This design was run with a modified .lib file in place of the original IHP SG13G2 PDK's. Gate delays, capacitances and power were changed (see the excerpt below), so these are not the results of the original IHP SG13G2. The PDK's .lef, .gds and wire RC files are unchanged.

===== src/rtl/countdown_timer_bcd_pkg.sv =====
// Shared types for the BCD countdown timer: FSM states, BCD digit type and clamp helper.
package countdown_timer_bcd_pkg;

    typedef enum logic [1:0] {
        IDLE,
        RUN,
        PAUSE,
        DONE
    } state_t;

    typedef logic [3:0] bcd_t;

    localparam bcd_t BCD_MAX = 4'd9;

    // Loaded digits above 9 are not valid BCD and saturate to 9.
    function automatic bcd_t clamp_bcd(input bcd_t d);
        return (d > BCD_MAX) ? BCD_MAX : d;
    endfunction

endpackage


===== src/rtl/countdown_timer_bcd_digit_dec.sv =====
// One BCD digit with load, decrement-enable and borrow-out; wraps 0 -> 9 on borrow.
module bcd_digit_dec
    import countdown_timer_bcd_pkg::*;
#(
    parameter bcd_t RESET_VAL = 4'd0
) (
    input  logic       clk,
    input  logic       rst,
    input  logic       ld,
    input  logic [3:0] ld_val,
    input  logic       dec,
    output logic [3:0] digit,
    output logic [3:0] nxt,
    output logic       borrow
);

    // nxt is exported so the parent can detect the terminal count before it is registered.
    always_comb begin
        nxt    = digit;
        borrow = 1'b0;
        if (ld) begin
            nxt = ld_val;
        end else if (dec) begin
            if (digit == 4'd0) begin
                nxt    = BCD_MAX;
                borrow = 1'b1;
            end else begin
                nxt = digit - 4'd1;
            end
        end
    end

    always_ff @(posedge clk or negedge rst) begin
        if (!rst) begin
            digit <= RESET_VAL;
        end else begin
            digit <= nxt;
        end
    end

endmodule


===== src/rtl/countdown_timer_bcd.sv =====
// BCD countdown timer (00.0-99.9) driving the 100 ms tick stage enable.
// Optional blinking low-time warning is enabled by defining COUNTDOWN_WARN_EN.
module countdown_timer_bcd
    import countdown_timer_bcd_pkg::*;
#(
    parameter int DEFAULT_TENS = 6,
    parameter int DEFAULT_ONES = 0,
    parameter int WARN_SEC     = 10
) (
    input  logic       clk,
    input  logic       rst,
    input  logic       ms100,
    input  logic       load,
    input  logic [3:0] load_tens,
    input  logic [3:0] load_ones,
    input  logic       start,
    input  logic       pause,
    input  logic       abort,
    output logic       tick_en,
    output logic [3:0] sec_tens,
    output logic [3:0] sec_ones,
    output logic [3:0] tenths,
    output logic       running,
    output logic       timeout,
    output logic       warn
);

    state_t state, ctrl_state, next_state;
    logic   do_dec, do_ld, count_zero;
    bcd_t   ld_tens, ld_ones;
    bcd_t   tens_nxt, ones_nxt, tenths_nxt;
    logic   tenths_borrow, ones_borrow, tens_borrow;

    assign count_zero = (sec_tens == 4'd0) && (sec_ones == 4'd0) && (tenths == 4'd0);

    // Control decode in priority order abort > load > start > pause > tick.
    always_comb begin
        ctrl_state = state;
        do_dec     = 1'b0;
        do_ld      = 1'b0;
        ld_tens    = bcd_t'(DEFAULT_TENS);
        ld_ones    = bcd_t'(DEFAULT_ONES);
        if (abort) begin
            ctrl_state = IDLE;
            do_ld      = 1'b1;
        end else if (load && (state != RUN)) begin
            ctrl_state = IDLE;
            do_ld      = 1'b1;
            ld_tens    = clamp_bcd(load_tens);
            ld_ones    = clamp_bcd(load_ones);
        end else if (start && ((state == IDLE) || (state == PAUSE))) begin
            ctrl_state = count_zero ? DONE : RUN;
        end else if (pause && (state == RUN)) begin
            ctrl_state = PAUSE;
        end else if (ms100 && (state == RUN)) begin
            do_dec = 1'b1;
        end
    end

    // A decrement landing on 00.0 finishes the run; a tens borrow would be an underflow, so stop too.
    always_comb begin
        next_state = ctrl_state;
        if (do_dec && (tens_borrow ||
                       ((tens_nxt == 4'd0) && (ones_nxt == 4'd0) && (tenths_nxt == 4'd0)))) begin
            next_state = DONE;
        end
    end

    bcd_digit_dec #(.RESET_VAL(4'd0)) u_tenths (
        .clk    (clk),
        .rst    (rst),
        .ld     (do_ld),
        .ld_val (4'd0),
        .dec    (do_dec),
        .digit  (tenths),
        .nxt    (tenths_nxt),
        .borrow (tenths_borrow)
    );

    bcd_digit_dec #(.RESET_VAL(bcd_t'(DEFAULT_ONES))) u_ones (
        .clk    (clk),
        .rst    (rst),
        .ld     (do_ld),
        .ld_val (ld_ones),
        .dec    (tenths_borrow),
        .digit  (sec_ones),
        .nxt    (ones_nxt),
        .borrow (ones_borrow)
    );

    bcd_digit_dec #(.RESET_VAL(bcd_t'(DEFAULT_TENS))) u_tens (
        .clk    (clk),
        .rst    (rst),
        .ld     (do_ld),
        .ld_val (ld_tens),
        .dec    (ones_borrow),
        .digit  (sec_tens),
        .nxt    (tens_nxt),
        .borrow (tens_borrow)
    );

    // timeout fires on the single update that enters DONE.
    always_ff @(posedge clk or negedge rst) begin
        if (!rst) begin
            state   <= IDLE;
            tick_en <= 1'b0;
            running <= 1'b0;
            timeout <= 1'b0;
        end else begin
            state   <= next_state;
            tick_en <= (next_state == RUN);
            running <= (next_state == RUN);
            timeout <= (next_state == DONE) && (state != DONE);
        end
    end

`ifdef COUNTDOWN_WARN_EN
    logic [6:0] next_secs;

    assign next_secs = 7'(tens_nxt) * 7'd10 + 7'(ones_nxt);

    // Blinks at 1 Hz: high for the upper half of each second while time is low.
    always_ff @(posedge clk or negedge rst) begin
        if (!rst) begin
            warn <= 1'b0;
        end else begin
            warn <= ((next_state == RUN) || (next_state == PAUSE)) &&
                    (int'(next_secs) < WARN_SEC) && (tenths_nxt >= 4'd5);
        end
    end
`else
    assign warn = 1'b0;
`endif

endmodule


===== config.mk =====
export PLATFORM = ihp-sg13g2
export DESIGN_NAME = countdown_timer_bcd
export DESIGN_NICKNAME = d
export VERILOG_FILES = /design/src/rtl/countdown_timer_bcd_pkg.sv /design/src/rtl/countdown_timer_bcd_digit_dec.sv /design/src/rtl/countdown_timer_bcd.sv
export SDC_FILE = /design/constraint.sdc
export NUM_CORES = 1
export LEC_CHECK = 0
export BUFFER_PORTS_ARGS = -buffer_cell sg13g2_buf_2
export CORE_MARGIN = 35
export CORE_UTILIZATION = 48
export DETAILED_ROUTE_END_ITERATION = 16
export LIB_FILES = /design/modified/sg13g2_stdcell_typ_1p20V_25C.lib
export PLACE_DENSITY = 0.85
export SLEW_MARGIN = 40
export SYNTH_ARGS = -nofsm -noshare
export SYNTH_HDL_FRONTEND = slang
export SYNTH_SLANG_ARGS = --single-unit

===== constraint.sdc =====
create_clock -name clk -period 1.1 [get_ports clk]
set_input_delay 0.22 -clock clk [delete_from_list [all_inputs] [get_ports clk]]
set_output_delay 0.22 -clock clk [all_outputs]
set_load 0.01 [all_outputs]

===== ihp-sg13g2_excerpts/config.mk =====
# From ihp-sg13g2/config.mk (excerpt)
# A value set with ?= is a default, which the design's own settings replace.
export DONT_USE_CELLS += \
sg13g2_lgcp_1 \
sg13g2_sighold \
sg13g2_slgcp_1 \
sg13g2_dfrbp_2
export IO_PLACER_V ?= Metal2
export IO_PLACER_H ?= Metal3
export CORE_MARGIN ?= 17.5
export PLACE_DENSITY ?= 0.65
export MIN_ROUTING_LAYER    ?= Metal2
export MAX_ROUTING_LAYER    ?= Metal5

===== ihp-sg13g2_excerpts/tech.lef =====
# From ihp-sg13g2/lef/sg13g2_tech.lef (excerpt)
LAYER Metal1
  TYPE ROUTING ;
  DIRECTION HORIZONTAL ;
  PITCH 0.42 ;
  WIDTH 0.16 ;
END Metal1
LAYER Metal2
  TYPE ROUTING ;
  DIRECTION VERTICAL ;
  PITCH 0.48 ;
  WIDTH 0.20 ;
END Metal2
LAYER Metal3
  TYPE ROUTING ;
  DIRECTION HORIZONTAL ;
  PITCH 0.42 ;
  WIDTH 0.20 ;
END Metal3
LAYER Metal4
  TYPE ROUTING ;
  DIRECTION VERTICAL ;
  PITCH 0.48 ;
  WIDTH 0.20 ;
END Metal4
LAYER Metal5
  TYPE ROUTING ;
  DIRECTION HORIZONTAL ;
  PITCH 0.42 ;
  WIDTH 0.20 ;
END Metal5
# From ihp-sg13g2/lef/sg13g2_stdcell.lef (excerpt)
SITE CoreSite
  CLASS CORE ;
  SIZE 0.48 BY 3.78 ;
END CoreSite

===== ihp-sg13g2_excerpts/setRC.tcl =====
# From ihp-sg13g2/setRC.tcl (excerpt)
# kohm/um and pF/um, for estimates until the routed wires are extracted.
set_layer_rc -layer Metal2 -resistance 2.53519E-03 -capacitance 1.69121E-04
set_layer_rc -layer Metal3 -resistance 1.54329E-03 -capacitance 1.82832E-04
set_layer_rc -layer Metal4 -resistance 6.31424E-04 -capacitance 1.66454E-04
set_layer_rc -layer Metal5 -resistance 6.84051E-04 -capacitance 8.57431E-05
set_wire_rc -signal -resistance 2.07259E-03 -capacitance 1.73072E-04
set_wire_rc -clock -resistance 2.48603E-03 -capacitance 1.44812E-04

===== ihp-sg13g2_excerpts/modified/cells.lib =====
/* modified .lib (not the original values) */
/* An excerpt, not the whole library; the values are the modified ones that the flow read. Cells:
   for some kinds of gate, the type with the most instances after synthesis of the first run. Some
   cells of the worst setup path after layout of the first run are included. Some of that path's
   arcs have their delay table, with only the index points near the path's slews and loads. Of an
   arc's conditions, only those that set its delay on the path are kept. The other tables are
   samples, cut to their first index points. Other cells, attributes and tables are omitted. */
/* /design/modified/sg13g2_stdcell_typ_1p20V_25C.lib (modified) */
library (sg13g2_stdcell_typ_1p20V_25C) {
  delay_model : table_lookup;
  capacitive_load_unit (1,pf);
  leakage_power_unit : "1pW";
  time_unit : "1ns";
  voltage_unit : "1V";
  nom_voltage : 1.2;
  power_lut_template (POWER_7x7ds1) {
    variable_1 : input_transition_time;
    variable_2 : total_output_net_capacitance;
  }
  lu_table_template (TIMING_DELAY_7x7ds1) {
    variable_1 : input_net_transition;
    variable_2 : total_output_net_capacitance;
  }
  power_lut_template (passive_POWER_7x1ds1) {
    variable_1 : input_transition_time;
  }
  cell (sg13g2_a21oi_1) {
    area : 9.072;
    cell_leakage_power : 81.2787;
    pin (Y) {
      direction : "output";
      function : "!((A1*A2)+B1)";
      internal_power () {
        related_pin : "B1";
        rise_power (POWER_7x7ds1) {
          index_1 ("0.0186, 0.0966");
          index_2 ("0.001, 0.0234, 0.039");
          values ( \
            "0.00246935, 0.00296204, 0.00291659", \
            "0.0024039, 0.00268801, 0.0027409" \
          );
        }
      }
    }
    pin (A1) {
      direction : "input";
      capacitance : 0.00283308;
    }
    pin (A2) {
      direction : "input";
      capacitance : 0.00286652;
    }
    pin (B1) {
      direction : "input";
      capacitance : 0.00270559;
    }
  }
  cell (sg13g2_a221oi_1) {
    area : 14.5152;
    pin (Y) {
      direction : "output";
      function : "!((A1*A2)+(B1*B2)+C1)";
      timing () {
        related_pin : "B1";
        timing_sense : negative_unate;
        timing_type : combinational;
        when : "(A1 * !A2 * B2 * !C1)";
        cell_rise (TIMING_DELAY_7x7ds1) {
          index_1 ("0.0186, 0.0966, 0.174");
          index_2 ("0.001, 0.0234");
          values ( \
            "0.0935269, 0.290307", \
            "0.119663, 0.319431", \
            "0.138754, 0.344879" \
          );
        }
      }
    }
    pin (A1) {
      direction : "input";
      capacitance : 0.00278856;
    }
    pin (A2) {
      direction : "input";
      capacitance : 0.00282232;
    }
    pin (B1) {
      direction : "input";
      capacitance : 0.00274906;
    }
    pin (B2) {
      direction : "input";
      capacitance : 0.00283935;
    }
    pin (C1) {
      direction : "input";
      capacitance : 0.00268455;
    }
  }
  cell (sg13g2_and2_1) {
    area : 9.072;
    cell_leakage_power : 59.1723;
    pin (X) {
      direction : "output";
      function : "(A*B)";
      timing () {
        related_pin : "A";
        timing_sense : positive_unate;
        timing_type : combinational;
        cell_rise (TIMING_DELAY_7x7ds1) {
          index_1 ("0.0186, 0.0966");
          index_2 ("0.001, 0.0234");
          values ( \
            "0.0477342, 0.097259", \
            "0.0709108, 0.121136" \
          );
        }
      }
    }
    pin (A) {
      direction : "input";
      capacitance : 0.00274596;
    }
    pin (B) {
      direction : "input";
      capacitance : 0.00273901;
    }
  }
  cell (sg13g2_buf_1) {
    area : 7.2576;
    cell_leakage_power : 73.9124;
    pin (X) {
      direction : "output";
      function : "A";
    }
    pin (A) {
      direction : "input";
      capacitance : 0.00185598;
    }
  }
  cell (sg13g2_buf_2) {
    area : 9.072;
    pin (X) {
      direction : "output";
      function : "A";
      timing () {
        related_pin : "A";
        timing_sense : positive_unate;
        timing_type : combinational;
        cell_rise (TIMING_DELAY_7x7ds1) {
          index_1 ("0.0186, 0.0966, 0.174");
          index_2 ("0.001, 0.0468");
          values ( \
            "0.0386871, 0.0870794", \
            "0.0645208, 0.113659", \
            "0.0812358, 0.131396" \
          );
        }
      }
    }
    pin (A) {
      direction : "input";
      capacitance : 0.00214779;
    }
  }
  cell (sg13g2_dfrbpq_1) {
    area : 48.9888;
    cell_leakage_power : 321.625;
    pin (Q) {
      direction : "output";
      function : "IQ";
      timing () {
        related_pin : "CLK";
        timing_sense : non_unate;
        timing_type : rising_edge;
        cell_rise (TIMING_DELAY_7x7ds1) {
          index_1 ("0.0186, 0.0966");
          index_2 ("0.001, 0.0234");
          values ( \
            "0.0969134, 0.137365", \
            "0.120207, 0.161015" \
          );
        }
      }
    }
    pin (CLK) {
      direction : "input";
      capacitance : 0.00235423;
      internal_power () {
        rise_power (passive_POWER_7x1ds1) {
          index_1 ("0.0186, 0.0966");
          values ( \
            "0.0218727, 0.0211078" \
          );
        }
      }
    }
    pin (D) {
      direction : "input";
      capacitance : 0.00120668;
    }
    pin (RESET_B) {
      direction : "input";
      capacitance : 0.00432366;
    }
    ff (IQ,IQN) {
      clear : "RESET_B'";
      clocked_on : "CLK";
      next_state : "D";
    }
  }
  cell (sg13g2_inv_1) {
    area : 5.4432;
    cell_leakage_power : 45.3623;
    pin (Y) {
      direction : "output";
      function : "!(A)";
      timing () {
        related_pin : "A";
        timing_sense : negative_unate;
        timing_type : combinational;
        cell_rise (TIMING_DELAY_7x7ds1) {
          index_1 ("0.0186, 0.0966");
          index_2 ("0.001, 0.0234, 0.039");
          values ( \
            "0.0137783, 0.0568809, 0.0858518", \
            "0.0266884, 0.0853439, 0.115469" \
          );
        }
      }
    }
    pin (A) {
      direction : "input";
      capacitance : 0.00329757;
    }
  }
  cell (sg13g2_mux2_1) {
    area : 18.144;
    cell_leakage_power : 169.974;
    pin (X) {
      direction : "output";
      function : "(!S*A0)+(S*A1)";
      timing () {
        related_pin : "A0";
        timing_sense : positive_unate;
        timing_type : combinational;
        cell_rise (TIMING_DELAY_7x7ds1) {
          index_1 ("0.0186, 0.0966");
          index_2 ("0.001, 0.0234");
          values ( \
            "0.0536561, 0.101618", \
            "0.0777754, 0.125964" \
          );
        }
      }
    }
    pin (A0) {
      direction : "input";
      capacitance : 0.00294738;
    }
    pin (A1) {
      direction : "input";
      capacitance : 0.00305769;
    }
    pin (S) {
      direction : "input";
      capacitance : 0.00535333;
    }
  }
  cell (sg13g2_nand2_1) {
    area : 7.2576;
    cell_leakage_power : 38.1854;
    pin (Y) {
      direction : "output";
      function : "!(A*B)";
    }
    pin (A) {
      direction : "input";
      capacitance : 0.0031168;
    }
    pin (B) {
      direction : "input";
      capacitance : 0.00321637;
    }
  }
  cell (sg13g2_nand4_1) {
    area : 10.8864;
    pin (Y) {
      direction : "output";
      function : "!(A*B*C*D)";
      timing () {
        related_pin : "D";
        timing_sense : negative_unate;
        timing_type : combinational;
        cell_fall (TIMING_DELAY_7x7ds1) {
          index_1 ("0.0186, 0.0966, 0.174");
          index_2 ("0.001, 0.0234");
          values ( \
            "0.0547512, 0.172187", \
            "0.071804, 0.19139", \
            "0.08349, 0.206868" \
          );
        }
      }
    }
    pin (A) {
      direction : "input";
      capacitance : 0.00310071;
    }
    pin (B) {
      direction : "input";
      capacitance : 0.00325117;
    }
    pin (C) {
      direction : "input";
      capacitance : 0.0032714;
    }
    pin (D) {
      direction : "input";
      capacitance : 0.00323929;
    }
  }
  cell (sg13g2_nor2_1) {
    area : 7.2576;
    cell_leakage_power : 56.388;
    pin (Y) {
      direction : "output";
      function : "!(A+B)";
    }
    pin (A) {
      direction : "input";
      capacitance : 0.00279743;
    }
    pin (B) {
      direction : "input";
      capacitance : 0.00268554;
    }
  }
  cell (sg13g2_nor2b_1) {
    area : 9.072;
    pin (Y) {
      direction : "output";
      function : "!(A+!B_N)";
      timing () {
        related_pin : "B_N";
        timing_sense : positive_unate;
        timing_type : combinational;
        cell_rise (TIMING_DELAY_7x7ds1) {
          index_1 ("0.0186, 0.0966, 0.174");
          index_2 ("0.001, 0.0234");
          values ( \
            "0.0416965, 0.117855", \
            "0.0611488, 0.137451", \
            "0.0736536, 0.150061" \
          );
        }
      }
    }
    pin (A) {
      direction : "input";
      capacitance : 0.0026896;
    }
    pin (B_N) {
      direction : "input";
      capacitance : 0.00208466;
    }
  }
  cell (sg13g2_o21ai_1) {
    area : 9.072;
    cell_leakage_power : 102.578;
    pin (Y) {
      direction : "output";
      function : "!((A1+A2)*B1)";
      timing () {
        related_pin : "A1";
        timing_sense : negative_unate;
        timing_type : combinational;
        cell_rise (TIMING_DELAY_7x7ds1) {
          index_1 ("0.0186, 0.0966, 0.174");
          index_2 ("0.001, 0.0234, 0.039");
          values ( \
            "0.0715204, 0.239281, 0.354153", \
            "0.102023, 0.273954, 0.389129", \
            "0.121856, 0.303629, 0.419225" \
          );
        }
      }
      internal_power () {
        related_pin : "B1";
        rise_power (POWER_7x7ds1) {
          index_1 ("0.0186, 0.0966");
          index_2 ("0.001, 0.0234");
          values ( \
            "0.00245112, 0.00319442", \
            "0.00222914, 0.00285281" \
          );
        }
      }
    }
    pin (A1) {
      direction : "input";
      capacitance : 0.00252866;
    }
    pin (A2) {
      direction : "input";
      capacitance : 0.00250545;
    }
    pin (B1) {
      direction : "input";
      capacitance : 0.00240722;
    }
  }
  cell (sg13g2_or4_1) {
    area : 14.5152;
    cell_leakage_power : 49.6436;
    pin (X) {
      direction : "output";
      function : "(A+B+C+D)";
      timing () {
        related_pin : "A";
        timing_sense : positive_unate;
        timing_type : combinational;
        cell_rise (TIMING_DELAY_7x7ds1) {
          index_1 ("0.0186, 0.0966, 0.174");
          index_2 ("0.001, 0.0234, 0.039");
          values ( \
            "0.0439075, 0.0891742, 0.117894", \
            "0.0719095, 0.117077, 0.145807", \
            "0.0912594, 0.137229, 0.165855" \
          );
        }
      }
    }
    pin (A) {
      direction : "input";
      capacitance : 0.00284664;
    }
    pin (B) {
      direction : "input";
      capacitance : 0.00274687;
    }
    pin (C) {
      direction : "input";
      capacitance : 0.00271083;
    }
    pin (D) {
      direction : "input";
      capacitance : 0.00262052;
    }
  }
  cell (sg13g2_tielo) {
    area : 7.2576;
    cell_leakage_power : 28.3455;
    pin (L_LO) {
      direction : "output";
      function : "0";
    }
  }
  cell (sg13g2_xnor2_1) {
    area : 14.5152;
    cell_leakage_power : 91.5405;
    pin (Y) {
      direction : "output";
      function : "!(A^B)";
      timing () {
        related_pin : "A";
        timing_sense : non_unate;
        timing_type : combinational;
        cell_rise (TIMING_DELAY_7x7ds1) {
          index_1 ("0.0186, 0.0966");
          index_2 ("0.001, 0.0234, 0.039");
          values ( \
            "0.0326377, 0.111849, 0.165808", \
            "0.0491627, 0.13115, 0.185327" \
          );
        }
      }
    }
    pin (A) {
      direction : "input";
      capacitance : 0.00640884;
    }
    pin (B) {
      direction : "input";
      capacitance : 0.00580067;
    }
  }
}

Results with the modified .lib:
Word level (Yosys, flattened, before mapping)

Cells that the tools add are included.

Output and inout port bits: 16
Logic and storage cells: 73
Register bits: 16

Reduce and logical (&&, ||, !) cells: 19
$lt $le $gt $ge: 2
Equality and inequality tests: 6
Add/sub/neg operators: 3
Mux-type cells: 37

Operators with widths:

| cell                                                  | number |
|---|---|
| two-way mux 4 bit                                     | 15 |
| zero test 4 bit                                       | 6 |
| two-way mux 1 bit                                     | 16 |
| two-way mux 2 bit                                     | 6 |
| subtractor 4 x 1 -> 4 bit, second input constant      | 3 |
| logical AND 1 bit                                     | 10 |
| greater-than comparator 4 bit, second input constant  | 2 |
| equality test 2 x 1 -> 1 bit, second input constant   | 2 |
| equality test 2 bit, second input constant            | 2 |
| zero test 2 bit                                       | 1 |
| logical OR 1 bit                                      | 2 |
| inequality test 2 x 1 -> 1 bit, second input constant | 1 |
| inequality test 2 bit, second input constant          | 1 |

Longest topological paths before layout

Gate-level depths: netlist of the first run.

Depth in word-level cells: 21
Depth in mapped cells: 8

Hierarchy

From an unflattened synthesis of the first run, not the netlist that was laid out.

Cells, all modules: 138
Area, all modules: 1935.9 sq um

By module, submodules not included:

| module                      | times used | area an instance (sq um) | seq. area each (sq um) | cells each |
|---|---|---|---|---|
| bcd_digit_dec at u_ones ... | 2          | 417.3                    | 196.0                  | 27 |
| countdown_timer_bcd         | 1          | 647.7                    | 196.0                  | 53 |
| bcd_digit_dec at u_tens     | 1          | 453.6                    | 196.0                  | 31 |

Worst setup path after synthesis of the first run

OpenSTA, ideal clock, no wires.

Path type: input-to-reg
Start point: in abort
End point: reg timeout
Path buffers: 1
Library setup time: 0.085 ns
Data required time: 1.015 ns
Arrival: 0.992 ns
Setup slack: 0.023 ns
Stages: 8
Path through: buf_1 > inv_1 > nand4_1 > o21ai_1 > nand3_1 > a221oi_1 > nand4_1 > a221oi_1

Word-level cells in the longest chain between the ends: 15
Elaborated cells on any way between the ends: 27
Those cells by class: eq/ne (1); mux (18); reduce/logical (8)

RTL lines:

| element                         | RTL line                            | RTL |
|---|---|---|
| start: declaration              | countdown_timer_bcd.sv:18           | `input logic abort,` |
| two-way mux 1 bit               | countdown_timer_bcd.sv:43           | `if (abort) begin` |
| two-way mux 1 bit               | countdown_timer_bcd_digit_dec.sv:23 | `end else if (dec) begin` |
| two-way mux 1 bit               | countdown_timer_bcd_digit_dec.sv:21 | `if (ld) begin` |
| two-way mux 1 bit               | countdown_timer_bcd_digit_dec.sv:23 |  |
| two-way mux 1 bit               | countdown_timer_bcd_digit_dec.sv:21 |  |
| two-way mux 4 bit               | countdown_timer_bcd_digit_dec.sv:23 |  |
| two-way mux 4 bit               | countdown_timer_bcd_digit_dec.sv:21 |  |
| zero test 4 bit                 | countdown_timer_bcd.sv:64           | `((tens_nxt == 4'd0) && (ones_nxt == 4'd0) && (tenths_nxt == 4'd0)))) begin` |
| logical AND 1 bit (2 in series) | countdown_timer_bcd.sv:64           |  |
| logical OR 1 bit                | countdown_timer_bcd.sv:63           | `if (do_dec && (tens_borrow \|\|` |
| logical AND 1 bit               | countdown_timer_bcd.sv:63           |  |
| two-way mux 2 bit *             | countdown_timer_bcd.sv:63           |  |
| equality test 2 bit *           | countdown_timer_bcd.sv:113          | `timeout <= (next_state == DONE) && (state != DONE);` |
| logical AND 1 bit *             | countdown_timer_bcd.sv:113          |  |
| end signal: assignment          | countdown_timer_bcd.sv:113          |  |
| end: declaration                | countdown_timer_bcd.sv:24           | `output logic timeout,` |

Mark *: on every way between the ends. The rest lies on a longest branch, timed or not.

Final worst setup path of the first run

Start point: in ms100
End point: reg timeout

Word-level cells in the longest chain between the ends: 20
Elaborated cells on any way between the ends: 28
Those cells by class: eq/ne (1); mux (18); reduce/logical (9)

RTL lines:

| element                         | RTL line                            | RTL |
|---|---|---|
| start: declaration              | countdown_timer_bcd.sv:12           | `input logic ms100,` |
| logical AND 1 bit *             | countdown_timer_bcd.sv:55           | `end else if (ms100 && (state == RUN)) begin` |
| two-way mux 1 bit *             | countdown_timer_bcd.sv:55           |  |
| two-way mux 1 bit *             | countdown_timer_bcd.sv:53           | `end else if (pause && (state == RUN)) begin` |
| two-way mux 1 bit *             | countdown_timer_bcd.sv:51           | `end else if (start && ((state == IDLE) \|\| (state == PAUSE))) begin` |
| two-way mux 1 bit *             | countdown_timer_bcd.sv:46           | `end else if (load && (state != RUN)) begin` |
| two-way mux 1 bit *             | countdown_timer_bcd.sv:43           |  |
| two-way mux 1 bit               | countdown_timer_bcd_digit_dec.sv:23 |  |
| two-way mux 1 bit               | countdown_timer_bcd_digit_dec.sv:21 |  |
| [... 3 more ...]                | -                                   |  |
| two-way mux 4 bit               | countdown_timer_bcd_digit_dec.sv:21 |  |
| zero test 4 bit                 | countdown_timer_bcd.sv:64           |  |
| logical AND 1 bit (2 in series) | countdown_timer_bcd.sv:64           |  |
| logical OR 1 bit                | countdown_timer_bcd.sv:63           |  |
| logical AND 1 bit *             | countdown_timer_bcd.sv:63           |  |
| two-way mux 2 bit *             | countdown_timer_bcd.sv:63           |  |
| equality test 2 bit *           | countdown_timer_bcd.sv:113          |  |
| logical AND 1 bit *             | countdown_timer_bcd.sv:113          |  |

Marks and branches as above.

Use of the excerpt's cells after synthesis of the first run

Instances and area:

| cell type        | number | area of all instances (sq um) |
|---|---|---|
| dfrbpq_1         | 16     | 783.8 |
| o21ai_1          | 13     | 117.9 |
| a21oi_1          | 11     | 99.8 |
| inv_1            | 10     | 54.4 |
| nand2_1          | 9      | 65.3 |
| nor2_1           | 7      | 50.8 |
| and2_1           | 6      | 54.4 |
| nor2b_1          | 5      | 45.4 |
| or4_1            | 4      | 58.1 |
| buf_1            | 4      | 29.0 |
| a221oi_1         | 3      | 43.5 |
| nand4_1          | 3      | 32.7 |
| mux2_1           | 2      | 36.3 |
| xnor2_1          | 2      | 29.0 |
| tielo            | 1      | 7.3 |
| other types (15) | 36     | 413.6 |
| total            | 132    | 1921.4 |

Cell delays on the worst setup path of the routed design of the first run

Loads are pin plus wire capacitance. Wire resistance can move a delay away from a plain table lookup.

Path type: input-to-reg
Arrival at the input port: 0.2200 ns

Arcs:

| cell type | pins   | edge in and out | wire delay to the input (ns) | input slew (ns) | output load (pF) | arc delay (ns) | arrival at the output (ns) |
|---|---|---|---|---|---|---|---|
| buf_2     | A->X   | rise->rise      | 0.0001                       | 0.0002          | 0.0082           | 0.0401         | 0.2602 |
| nor2b_1   | B_N->Y | rise->rise      | 0.0001                       | 0.0187          | 0.0143           | 0.0868         | 0.3471 |
| nand4_1   | D->Y   | rise->fall      | 0.0000                       | 0.0766          | 0.0095           | 0.1124         | 0.4596 |
| o21ai_1   | A1->Y  | fall->rise      | 0.0002                       | 0.0905          | 0.0052           | 0.1319         | 0.5916 |
| nand3_1   | B->Y   | rise->fall      | 0.0000                       | 0.0963          | 0.0086           | 0.0843         | 0.6760 |
| a221oi_1  | B2->Y  | fall->rise      | 0.0001                       | 0.0639          | 0.0093           | 0.1943         | 0.8703 |
| nand4_1   | B->Y   | rise->fall      | 0.0002                       | 0.1756          | 0.0085           | 0.1199         | 0.9904 |
| a221oi_1  | B1->Y  | fall->rise      | 0.0001                       | 0.0918          | 0.0043           | 0.1478         | 1.1382 |

Arrival: 1.1383 ns
Data required time: 1.1233 ns
Setup slack: -0.0149 ns

Results with the modified .lib:
==> flow_metrics.py, run 1 <==
metrics = {
    "setup_path": {
        "r2r-end": "timeout",
        "arrival_ns": 1.14,
        "endpoint_kind": "flop",
        "r2r.worst_path.cells": 7,
        "required_ns": 1.12,
        "r2r_setup_slack_ns": 0,
        "worst-path-max-fanout": 3,
        "criticalPathCategory": "in -> reg",
        "r2r_start": "u_tenths.digit[1]",
        "critPathLaunchType": "primary input",
    },
    "sta": {
        "drv_fanout": 0,
        "worstMarginPinSlew_ns": 0.203,
        "fin_ws_ns": -0.0149,
        "rsz0062_at_grt": "true",
        "slew-limit-headroom": 0.919,
        "slew_violations": 0,
        "fin_crit_ns": 1.11,
        "setup_violations": 1,
        "hold_violations": 0,
        "fin_crit_sh": 1.01,
        "fin_setup_tns_ns": -0.0149,
        "fin_worst_skew_ns": 0.00467,
        "fmaxAchievable_ghz": 0.897,
    },
    "worst_hold_path": {
        "hold_class": "reg -> reg",
        "min_path_cells": 2,
        "min_to": "u_tenths.digit[0]",
        "worstHoldStart": "u_tenths.digit[0]",
    },
    "detailed_routing": {
        "wl_metal2_um": 2680,
        "wl_per_cell_um": 28.0,
        "vias": 1194,
        "drtAntennaViolNets": 0,
        "route.metal4.wl_um": 429,
        "drtIter0Drc": 96,
        "avgViaCountPerCell": 6.42,
        "drc": 0,
        "drtPass1Iterations": 4,
        "wl_um": 5210,
        "wl_metal3_um": 2100,
    },
    "clock_tree": {
        "clock_latency_ns": 0.12,
        "cts_buffers": 5,
        "clkSinkCount": 16,
        "clockBufferDepth": 2,
        "htree_levels": 2,
        "cts_tree": "done",
        "path_clk_slew_ns": 0.03,
        "cts-root-buf": "buf_2",
    },
    "global_route": {
        "grt_pass1_vias": 1150,
        "track_usage": 0.0397,
        "grt_pass1_wl_um": 7770,
        "grt_antenna_before_repair": 0,
        "grt_overflow_total": 0,
        "grt_max_degree": 9,
    },
    "synth": {
        "synth_cell_types": 30,
        "netlist_area_um2": 1920,
        "avgSynthCellArea_um2": 14.6,
        "synthTopCellsByCount": "16 x dfrbpq_1, 13 x o21ai_1, 11 x a21oi_1",
        "synth_top_cell_by_area": "dfrbpq_1",
        "ys_ff_latch": 16,
        "ys.flop_type": "dfrbpq_1",
        "synth_area_leaders": "dfrbpq_1 41%, o21ai_1 6.1%, a21oi_1 5.2%, nand2_1 3.4%, nand2b_1 3.3%",
        "yosysWarnings": 1,
        "synth_top_area_frac": 0.408,
        "netlist_instances": 132,
        "syn-num-nets": 147,
        "yosysSeqAreaShare": 0.408,
        "yosys.cell_count.top_type": "dfrbpq_1",
    },
    "layout": {
        "fillers": 186,
        "syn2layout_area_growth_pct": 24.0,
        "antenna_cells": 0,
        "drive_gt1_frac": 0.247,
        "fin_cells": 186,
        "fin_nets": 203,
    },
    "power_and_ir_drop": {
        "p_sw_frac": 0.114,
        "p_seq_frac": 0.795,
        "total_power_mw": 2.07,
        "power.density_nw_per_um2": 867,
        "p_int_mw": 1.83,
        "vdd_ir_drop_max_v": 0.00640,
        "clock_power_share": 0.102,
        "comb_power_share": 0.102,
        "netSwitchingPower_mw": 0.236,
        "total_leakage_power_nw": 46.0,
    },
    "placement": {
        "portBuffers": 29,
        "gp_congestion": 0.508,
        "place_inst": 174,
        "dp_hpwl_um": 4290,
    },
    "die": {
        "die_h_um": 133,
        "start_util": 0.539,
        "tapCellCount": 0,
        "num_rows": 15,
        "die_area_um2": 17800,
        "die_x_um": 133,
        "core_um2": 3570,
        "pin_count": 31,
    },
    "status": {
        "status": "finished with violations",
        "violations": "negative setup slack",
    },
    "run": {
        "cap_viol_max_count": 0,
    },
}
==> through the flow <==
step / hold WS (ns) / setup WS [ns] / util / instance area, µm²
2_1_floorplan: 0.190 / 0.0227 / - / 1920
3_3_place_gp: 0.204 / -0.0253 / 0.635 / 2260
3_5_place_dp: 0.225 / -0.108 / 0.635 / 2260
4_1_cts: 0.227 / 0.0000691 / 0.650 / 2320
5_1_grt: 0.226 / -0.0564 / 0.668 / 2380
6_report: 0.219 / -0.0149 / 0.668 / 2380
==> layout make-up <==
cell class,instances,area (µm²),share of cell area
flip-flops and latches,16,793,0.333
tie cells,1,7.26,0.00305
clock buffers,5,45.4,0.0190
repair buffers,54,448,0.188
multi-input cells,100,1030,0.434
inverters,10,54.4,0.0228
==> metal layers <==
| layer | part of all wire | track usage |
|---|---|---|
| Metal4 | 0.082 | 0.000753 |
| Metal3 | 0.40 | 0.0594 |
| Metal5 | 0 | 0 |
| Metal2 | 0.51 | 0.103 |
==> cells in the final DEF, fill, tap and decap left out, types with 2 or more instances in the layout <==
master	instances
and3_1	2
and2_1	6
nand2b_1	7
o21ai_1	13
inv_1	10
dfrbpq_2	5
a221oi_1	3
buf_1	23
mux2_1	2
nand4_1	3
nor3_1	5
nand3_1	5
dfrbpq_1	11
nor4_1	3
a21o_1	3
a21oi_1	11
or4_1	4
xnor2_1	2
nor4_2	3
nand2_1	9
buf_2	36
nor2_1	7
nor2b_1	5
==> worst max-delay path, cell delays in order <==
cell and delay, ns:
buf_2 0.04, nor2b_1 0.09, nand4_1 0.11, o21ai_1 0.13, nand3_1 0.08, a221oi_1 0.19, nand4_1 0.12, a221oi_1 0.15
==> worst max path at each step <==
stage	end	slack [ns]	start
after floorplan	timeout	0.02	abort
after global placement	timeout	-0.03	abort
after detailed placement	timeout	-0.11	ms100
after CTS	timeout	0.00007	u_tenths.digit[2]
after global routing	timeout	-0.06	u_tenths.digit[1]
final	timeout	-0.01	ms100
==> cell families (layout without fill, tap and decap cells) <==
| logic type | after synthesis | count (layout) | share of synthesized area |
|---|---|---|---|
| AOI/OAI and AO/OA | 31 | 31 | 0.161 |
| and+or+nand+nor | 64 | 64 | 0.330 |
| xor gates and xnor gates | 3 | 3 | 0.0227 |
| DFF | 16 | 16 | 0.408 |
| buffers and inverters | 15 | 69 | 0.0557 |
| other | 1 | 1 | 0.00378 |
| muxes | 2 | 2 | 0.0189 |
==> sequential cells by signal, indices dropped and copies added (netlist names) <==
name and count:
u_ones.digit 4, u_tens.digit 4, timeout 1, state 2, running 1, u_tenths.digit 4
==> timing repair <==
item                                    4_1_cts  5_1_grt
setup buffers                                 1        7
resized for setup                             0        7
pin swaps                                     3        8
hold buffers                                  0        0
endpoints found under the setup margin        1        3
==> power by group through the flow <==
stage                     Sequential [mW]  Clock (mW)  Combinational, mW
after global placement               1.65           0              0.198
after detailed placement             1.65           0              0.204
after global routing                 1.64       0.239              0.231
after floorplan                      1.66           0              0.112
after CTS                            1.64       0.218              0.205
final                                1.64       0.211              0.211
(Power assumes the default switching activity.)
==> inputs of run 2 (changes only) <==
Settings changed: RECOVER_POWER set to 100, SLEW_MARGIN 40 to unset.
Results with the modified .lib:
==> run 2 against run 1 <==
Net effect:
- the run still ends with negative setup slack unresolved
- design area is 0.53% lower
- flip-flop and latch count stayed put
- clock-buffer cell count stayed put
- largest power group unchanged
- highest routed layer unchanged
==> flow_metrics.py, run 2 (same netlist as run 1, synthesis figures left out) <==
metrics = {
    "status": {
        "status": "finished with violations",
        "violations": "negative setup slack",
    },
    "clock_tree": {
        "clock_latency_ns": 0.12,
        "clkSinkCount": 16,
        "cts_hold_buf": 0,
        "htree_levels": 2,
        "cts_buffers": 5,
        "cts_tree": "done",
        "clockBufferDepth": 2,
        "cts-root-buf": "buf_2",
        "path_clk_slew_ns": 0.03,
    },
    "sta": {
        "fin_crit_ns": 1.11,
        "slew_violations": 0,
        "fmaxAchievable_ghz": 0.899,
        "worstMarginPinSlew_ns": 0.206,
        "fin_setup_tns_ns": -0.0120,
        "drv_fanout": 0,
        "rsz0062_at_grt": "true",
        "fin_crit_sh": 1.01,
        "hold_slack_ns": 0.218,
        "setup_violations": 1,
        "fin_ws_ns": -0.0120,
        "fin_worst_skew_ns": 0.00468,
        "slew-limit-headroom": 0.918,
        "hold_violations": 0,
    },
    "detailed_routing": {
        "drtAntennaViolNets": 0,
        "drtIter0Drc": 101,
        "wl_per_cell_um": 28.0,
        "wl_um": 5210,
        "avgViaCountPerCell": 6.43,
        "vias": 1196,
        "drc": 0,
        "drtPass1Iterations": 4,
    },
    "power_and_ir_drop": {
        "clock_power_share": 0.103,
        "p_seq_frac": 0.796,
        "power.density_nw_per_um2": 871,
        "comb_power_share": 0.101,
        "vdd_ir_drop_max_v": 0.00640,
        "p_int_mw": 1.83,
        "total_leakage_power_nw": 45.8,
        "netSwitchingPower_mw": 0.236,
        "p_sw_frac": 0.114,
    },
    "die": {
        "num_rows": 15,
        "die_h_um": 133,
        "pin_count": 31,
        "core_um2": 3570,
        "die_x_um": 133,
        "start_util": 0.539,
        "tapCellCount": 0,
        "die_area_um2": 17800,
    },
    "layout": {
        "top_regs": "u_ones.digit: 4 flops, u_tens.digit: 4 flops, u_tenths.digit: 4 flops",
        "multi_input_area_um2": 1030,
        "final_common_cell": "buf_1",
        "antenna_cells": 0,
        "syn2layout_area_growth_pct": 23.3,
        "drive_gt1_frac": 0.210,
        "final_cell_mix": "30 x buf_1, 29 x buf_2, 13 x o21ai_1, 11 x a21oi_1, 11 x dfrbpq_1",
        "fin_nets": 203,
        "fillers": 190,
        "regArea_um2": 793,
    },
    "global_route": {
        "track_usage": 0.0397,
        "grt_pass1_wl_um": 7770,
        "grt_pass1_vias": 1150,
        "grt_max_degree": 9,
        "grt_antenna_before_repair": 0,
        "grt_overflow_total": 0,
    },
    "placement": {
        "gp_congestion": 0.508,
        "portBuffers": 29,
        "dp_hpwl_um": 4290,
    },
    "setup_path": {
        "r2r_setup_slack_ns": 0,
        "endpoint_kind": "flop",
        "r2r_start": "u_tenths.digit[1]",
        "max_stage_delay_ns": 0.19,
        "startpoint": "ms100",
        "r2r-end": "timeout",
        "critPathLaunchType": "primary input",
        "worst-path-max-fanout": 3,
        "crit_path_top_delay_cell": "a221oi_1",
        "criticalPathCategory": "in -> reg",
        "cp_cell_sequence": "buf_2 > nor2b_1 > nand4_1 > o21ai_1 > nand3_1 > a221oi_1 > nand4_1 > a221oi_1",
        "r2r.worst_path.cells": 7,
        "endpoint": "timeout",
        "arrival_ns": 1.13,
        "required_ns": 1.12,
    },
    "worst_hold_path": {
        "hold_class": "reg -> reg",
    },
    "run": {
        "cap_viol_max_count": 0,
    },
}
run 2: cell types whose count changed in the layout (fill, tap and decap cells not counted):
| cell | before | now |
|---|---|---|
| buf_1 | 23 | 30 |
| buf_2 | 36 | 29 |
run 2: repair_timing:
| item | CTS | global route |
|---|---|---|
| pin swaps | 3 | 8 |
| cloned | 0 | 0 |
| setup buffers | 1 | 7 |
| endpoints found under the hold margin | 0 | 0 |
| gates resized for setup | 0 | 7 |
| endpoints found under the setup margin | 1 | 3 |
run 2: worst max-delay path: cells and delay by family:
family                 cells  cell delay (ns)
AO/OA/AOI/OAI              3             0.47
AND/OR/NAND/NOR            4             0.40
buffers and inverters      1             0.04
run 2: stage by stage:
stage / area, µm² / total power, mW / utilization / instances / setup WS (ns)
after floorplan: 1920 / 1.77 / - / 132 / 0.0227
after global placement: 2260 / 1.85 / 0.635 / 174 / -0.0253
after detailed placement: 2260 / 1.86 / 0.635 / 174 / -0.108
after CTS: 2320 / 2.06 / 0.650 / 180 / 0.0000691
after global routing: 2370 / 2.11 / 0.665 / 186 / -0.0564
final: 2370 / 2.06 / 0.665 / 186 / -0.0120
run 2: power groups by stage:
stage	registers (mW)	logic (mW)	clock network, mW
3_3_place_gp	1.65	0.198	0
2_1_floorplan	1.66	0.112	0
3_5_place_dp	1.65	0.204	0
5_1_grt	1.64	0.228	0.239
6_report	1.64	0.209	0.212
4_1_cts	1.64	0.205	0.218
run 2: metal layers:
layer	share of wire	routed length [µm]	vias to the layer above	track usage
Metal5	0	0	-	0
Metal2	0.51	2650	529	0.103
Metal1	-	-	587	-
Metal4	0.090	471	0	0.000753
Metal3	0.40	2090	80	0.0594
run 2: worst min-delay path by stage:
stage,startpoint,to,slack [ns],cells after the start
final,state[0],state[0],0.22,2
after global routing,start,state[0],0.23,3
after floorplan,state[0],state[0],0.19,2
after CTS,start,state[0],0.23,3
after global placement,state[0],state[0],0.20,2
after detailed placement,state[0],state[0],0.23,2
run 2: cell type report:
class                           count  share of cell area
Inverter                           10              0.0230
Sequential cell                    16               0.335
Timing Repair Buffer               54               0.184
Clock buffer                        5              0.0191
Tie cell                            1             0.00306
Multi-Input combinational cell    100               0.436
